===== src/rtl/regfile_pkg.sv =====
// Shared register-file constants: address/data widths, the hard-wired zero
// register and the writeback requester indices used by the arbiter.
package regfile_pkg;
  localparam int REG_ADDR_W = 5;
  localparam int REG_DATA_W = 32;
  localparam logic [REG_ADDR_W-1:0] REG_ZERO = '0;
  localparam int WB_ALU  = 0;
  localparam int WB_LOAD = 1;
endpackage


===== src/rtl/rr_arbiter2.sv =====
// Two-way round-robin arbiter. The requester that did not win the most recent
// handshake gets priority on contention; a lone requester always wins.
module rr_arbiter2
  import regfile_pkg::*;
(
  input  logic       clk,
  input  logic       rst,
  input  logic [1:0] req,
  output logic [1:0] gnt
);

  // Index of the requester granted at the last handshake.
  logic last_gnt;

  // Grant selection: contention resolved against the last winner.
  always_comb begin
    gnt = req;
    if (req[WB_ALU] && req[WB_LOAD]) begin
      gnt = last_gnt ? 2'b01 : 2'b10;
    end
  end

  // Pointer follows every handshake; reset favours the ALU on first contention.
  always_ff @(posedge clk) begin
    if (rst) begin
      last_gnt <= 1'b1;
    end else if (|gnt) begin
      last_gnt <= gnt[WB_LOAD];
    end
  end

endmodule


===== src/rtl/regfile_wb_arbiter.sv =====
// Writeback arbiter for the register file's single write port. Grants one of
// the ALU/load requesters per cycle, registers the winning write, and keeps a
// pending-write scoreboard that the issue stage reads for RAW hazards.
module regfile_wb_arbiter
  import regfile_pkg::*;
#(
  parameter int ADDR_W = REG_ADDR_W,
  parameter int DATA_W = REG_DATA_W
) (
  input  logic                 clk,
  input  logic                 rst,
  input  logic                 req0_valid,
  input  logic [ADDR_W-1:0]    req0_addr,
  input  logic [DATA_W-1:0]    req0_data,
  output logic                 req0_ready,
  input  logic                 req1_valid,
  input  logic [ADDR_W-1:0]    req1_addr,
  input  logic [DATA_W-1:0]    req1_data,
  output logic                 req1_ready,
  input  logic                 claim_valid,
  input  logic [ADDR_W-1:0]    claim_addr,
  input  logic [ADDR_W-1:0]    rd_addr_a,
  input  logic [ADDR_W-1:0]    rd_addr_b,
  output logic                 hazard_a,
  output logic                 hazard_b,
  output logic                 wr_en,
  output logic [ADDR_W-1:0]    wr_addr,
  output logic [DATA_W-1:0]    wr_data,
  output logic [2**ADDR_W-1:0] busy,
  output logic                 sb_err
);

  localparam int NREG = 2**ADDR_W;
  localparam logic [ADDR_W-1:0] ZERO_ADDR = '0;

  logic [1:0]        gnt;
  logic              hs;
  logic [ADDR_W-1:0] sel_addr;
  logic [DATA_W-1:0] sel_data;
  logic [NREG-1:0]   busy_nxt;
  logic              err_set;

  rr_arbiter2 u_arb (
    .clk (clk),
    .rst (rst),
    .req ({req1_valid, req0_valid}),
    .gnt (gnt)
  );

  assign req0_ready = gnt[WB_ALU];
  assign req1_ready = gnt[WB_LOAD];
  assign hs         = |gnt;
  assign sel_addr   = gnt[WB_LOAD] ? req1_addr : req0_addr;
  assign sel_data   = gnt[WB_LOAD] ? req1_data : req0_data;

  // No bypass: a register stays hazardous until the edge that commits it.
  assign hazard_a = busy[rd_addr_a];
  assign hazard_b = busy[rd_addr_b];

  // Write stage: capture the granted write; r0 writes are accepted but dropped.
  always_ff @(posedge clk) begin
    if (rst) begin
      wr_en   <= 1'b0;
      wr_addr <= '0;
      wr_data <= '0;
    end else if (hs) begin
      wr_en   <= (sel_addr != ZERO_ADDR);
      wr_addr <= sel_addr;
      wr_data <= sel_data;
    end else begin
      wr_en   <= 1'b0;
    end
  end

  // Scoreboard next state: commit clears, claim sets and wins a same-edge tie.
  always_comb begin
    busy_nxt = busy;
    err_set  = 1'b0;
    if (wr_en) begin
      busy_nxt[wr_addr] = 1'b0;
    end
    if (claim_valid && (claim_addr != ZERO_ADDR)) begin
      if (busy[claim_addr] && !(wr_en && (wr_addr == claim_addr))) begin
        err_set = 1'b1;
      end
      busy_nxt[claim_addr] = 1'b1;
    end
    busy_nxt[0] = 1'b0;
  end

  // Scoreboard and sticky double-claim flag.
  always_ff @(posedge clk) begin
    if (rst) begin
      busy   <= '0;
      sb_err <= 1'b0;
    end else begin
      busy   <= busy_nxt;
      sb_err <= sb_err | err_set;
    end
  end

endmodule

===== config.mk =====
export PLATFORM = ihp-sg13g2
export DESIGN_NAME = regfile_wb_arbiter
export DESIGN_NICKNAME = d
export VERILOG_FILES = /design/src/rtl/regfile_pkg.sv /design/src/rtl/rr_arbiter2.sv /design/src/rtl/regfile_wb_arbiter.sv
export SDC_FILE = /design/constraint.sdc
export NUM_CORES = 1
export LEC_CHECK = 0
export BUFFER_PORTS_ARGS = -buffer_cell sg13g2_buf_4
export CAP_MARGIN = 0
export CORE_UTILIZATION = 40
export DETAILED_ROUTE_END_ITERATION = 8
export PLACE_DENSITY = 0.71
export SYNTH_ARGS = -nofsm -noshare
export SYNTH_HDL_FRONTEND = slang
export SYNTH_SLANG_ARGS = --single-unit

===== constraint.sdc =====
create_clock -name clk -period 2 [get_ports clk]
set_input_delay 0 -clock clk [delete_from_list [all_inputs] [get_ports clk]]
set_output_delay 0 -clock clk [all_outputs]
set_load 0.02 [all_outputs]

==> metrics.sh <==
PLACEDINSTANCEAREA_SQ_MM=0.0106
TOTALNEGATIVESETUPSLACK_NS=0
TRITONCTS_CLOCK_TREE='built'
YOSYS.AREA.TOP_TYPE_SHARE=0.443
DIE_WIDTH_UM=175
WORST_PATH_LARGEST_CELL_DELAY_NS=0.38
FP-ROW-COUNT=36
SLEW_HEADROOM=0.801
POSTCTSSETUPBUFFERS=0
GRT_ANTENNA_BEFORE_REPAIR=0
GRTUSAGETOTAL=0.0988
CRITICAL-PATH-TOP-CELL-BY-COUNT='sg13g2_buf_1'
ROUTE.METAL3.WL_MM=10.5
SYNTH_CELLS=437
STARTPOINT_TYPE='register'
CRIT_PATH_MAX_FANOUT=8
SYNTH_AREA_LEADER_CELL='sg13g2_dfrbpq_1'
CRITICAL_PATH.N_BUFFERS_INVERTERS=4
GRT_FIRST_PASS_WIRELENGTH_MM=33.9
MULTI_INPUT_AREA_SQ_MM=0.00368
SYNTH_MOST_COMMON_CELL='sg13g2_dfrbpq_1'
CTS_NUM_SINKS=71
FINAL.MIN_CLOCK_PERIOD_NS=1.71
POST_CTS_RESIZED=0
ANTENNA_CELLS_INSERTED=0
TIMING.FINAL.SETUP_VIOLATIONS=0
CLKTRANSATPATHREGS_NS=0.03
VIA_PER_INST=5.76
NETLIST_TOP_CELLS_AREA='sg13g2_dfrbpq_1, sg13g2_mux4_1, sg13g2_mux2_1'
FAILING_CHECKS='max-fanout violations'
SYNTHDISTINCTLIBCELLS=31
PINS_OVER_THEIR_FANOUT_LIMIT=1
CELL_BREAKDOWN_OF_THE_CRITICAL_PATH='a21oi_2, buf_1, buf_1, mux2_1, dlygate4sd3_1, a22oi_1, inv_1'
GP_CONGESTION=0.607
CTS_ROOT_BUF='sg13g2_buf_8'
DESIGN.DIE.AREA_SQ_MM=0.0306
TIMING_WORST_SLEW_PIN_VALUE_NS=0.499
YS_SEQ_AREA_FRAC=0.443
SYN2LAYOUT_AREA_GROWTH_PCT=58.3
HOLDWS_NS=0.00946
CPMAXSTAGEDELAYCELL='sg13g2_dlygate4sd3_1'
SYNTH.TOP_CELLS.BY_COUNT='sg13g2_dfrbpq_1, sg13g2_mux2_1, sg13g2_nand2_1, sg13g2_inv_1, sg13g2_a22oi_1'
POST_SYNTH_INSTANCE_AREA_SQ_MM=0.00785
WIRE_LENGTH_PER_CELL_UM=29.5
POWER.IR.VDD_WORST_mV=9.33
DRCVIOLATIONCOUNT=0
DETAIL_ROUTE.WIRELENGTH_MM=22.4
DETAILROUTE.VIA_COUNT=4370
TOTAL_CTS_BUFFERS=17
FINAL_DESIGN_AREA_NO_FILL_SQ_MM=0.0124
YOSYSWARNINGS=1
POWER_PER_CELL_AREA_mW_PER_MM2=353
UTILIZATION=0.654
FILLCELLCOUNT=884
DIE_Y_UM=175
GRT_MAX_DEGREE=17
TIMING_WORST_SETUP_PATH_TYPE='register to register'
MAX_CAP_VIOL_COUNT=0
SEQ_AREA_SQ_MM=0.00348
SKEW_NS=0.00606
FIN_NETS=846
CLK_PATH_BUF_DEPTH=2
FMAXACHIEVABLE_MHz=583
METAL2WIRELENGTH_MM=11.2
ENDPOINT_KIND='register'
CTS.HTREE.LEVELS=4
DRIVE_GT1_FRAC=0.245
PRE_CTS_SETUP_SLACK_NS=0.719
ARRIVAL_NS=1.89
OUTCOME='complete, but fails checks'
DRT_ITER0_MARKERS=253
YS_DOMINANT_REG_CELL='sg13g2_dfrbpq_1'
PER_INSTANCE_AVERAGE_AREA_AFTER_SYNTHESIS_SQ_UM=18.0
POWER_LEAKAGE_uW=0.533
TAP-CELL-COUNT=0
METAL4WIRELENGTH_UM=701
MAXSLEWVIOLCOUNT=0
DETAIL-ROUTE-ANTENNA-NETS=0
DRT_PRE_ANTENNA_ITERS=4
INSERTION_DELAY_NS=0.29
IO-PIN-COUNT=169
WORSTPATHREQUIRED_NS=2.17
SYNTH.FF_LATCH_COUNT=71
FIRST_GLOBAL_VIAS=4597
SETUP_REPAIR_AFTER_GLOBAL_ROUTING_MISSED_ITS_MARGIN='false'
GRT_OVERFLOW_TOTAL=0
CORE-AREA_SQ_MM=0.0190
TIMING.CRITICAL_PATH.MAX_DELAY_FAMILY='buffers and inverters'
NUMPORTBUFFERS=167
FINAL_HOLD_VIOL_COUNT=0
HOLD_PATH_CLASS='input port to register'
WORST_SLACK_NS=0.285
HPWLAFTERDP_MM=16.6
INITIAL_CORE_UTIL=0.413
MIN_PERIOD_OVER_PERIOD=0.857
[final timing paths]
kind / depth (start not counted) / slack (ns) / start / endpoint
min reg2reg: 2 / 0.32 / wr_data[4] / wr_data[4]
max: 7 / 0.29 / u_arb.last_gnt / wr_data[26]
max reg2reg: 7 / 0.29 / u_arb.last_gnt / wr_data[26]
min: 4 / 0.009 / req0_addr[2] / wr_addr[2]
[worst min-delay path, delay by kind of cell]
family / cells / cell delay [ns]
AO/OA/AOI/OAI: 1 / 0.05
buffers and inverters: 2 / 0.10
multiplexers: 1 / 0.09
[power breakdown]
part	switching, uW	total (uW)	internal (uW)
Clock	507	1720	1210
Sequential	39.1	2040	2000
Combinational	250	630	379
Total	797	4390	3590
[layout by cell type, fill, tap and decap left out, types with 16 or more instances in the layout]
cell and instances:
sg13g2_tiehi 71, sg13g2_buf_16 16, sg13g2_a22oi_1 39, sg13g2_a21oi_1 34, sg13g2_buf_1 33, sg13g2_nand2_1 43, sg13g2_inv_1 50, sg13g2_mux4_1 22
sg13g2_buf_4 167, sg13g2_mux2_1 45, sg13g2_o21ai_1 34, sg13g2_dlygate4sd3_1 65, sg13g2_dfrbpq_1 71
[cells by family after synthesis]
| kind of cell | share of synthesized area |
|---|---|
| AOI/OAI and AO/OA | 0.143 |
| xor gates and xnor gates | 0.00925 |
| buffers and inverters | 0.0863 |
| DFF | 0.443 |
| muxes | 0.211 |
| other | 0.00185 |
| and+or+nand+nor | 0.105 |
[registers in the layout, summed over array words and instances (netlist names)]
register,flops
wr_en,1
u_arb.last_gnt,1
busy,31
wr_data,32
sb_err,1
wr_addr,5
[layer usage]
layer,track usage,part of all wire,vias up
Metal5,0,0.00018,-
Metal4,0.00118,0.031,2
Metal3,0.161,0.47,117
Metal2,0.242,0.50,2054
Metal1,-,-,2197
[metrics by stage]
| step | total power (uW) | instances |
|---|---|---|
| after floorplan | 2340 | 507 |
| after global placement | 2560 | 668 |
| after detailed placement | 2570 | 668 |
| after CTS | 4400 | 759 |
| after global routing | 4520 | 759 |
| final | 4390 | 759 |
[final cells by class]
cell class / instances / share of cell area
timing repair buffer: 265 / 0.300
multi-input combinational: 284 / 0.296
sequential: 71 / 0.280
clock buffer: 17 / 0.0603
tie: 72 / 0.0421
inverter: 41 / 0.0180
clock inverter: 9 / 0.00394
[timing repair]
item,4_1_cts,5_1_grt
hold endpoints to repair,36,0
endpoints found under the setup margin,0,0
hold buffers,65,0
(Power assumes the default switching activity.)
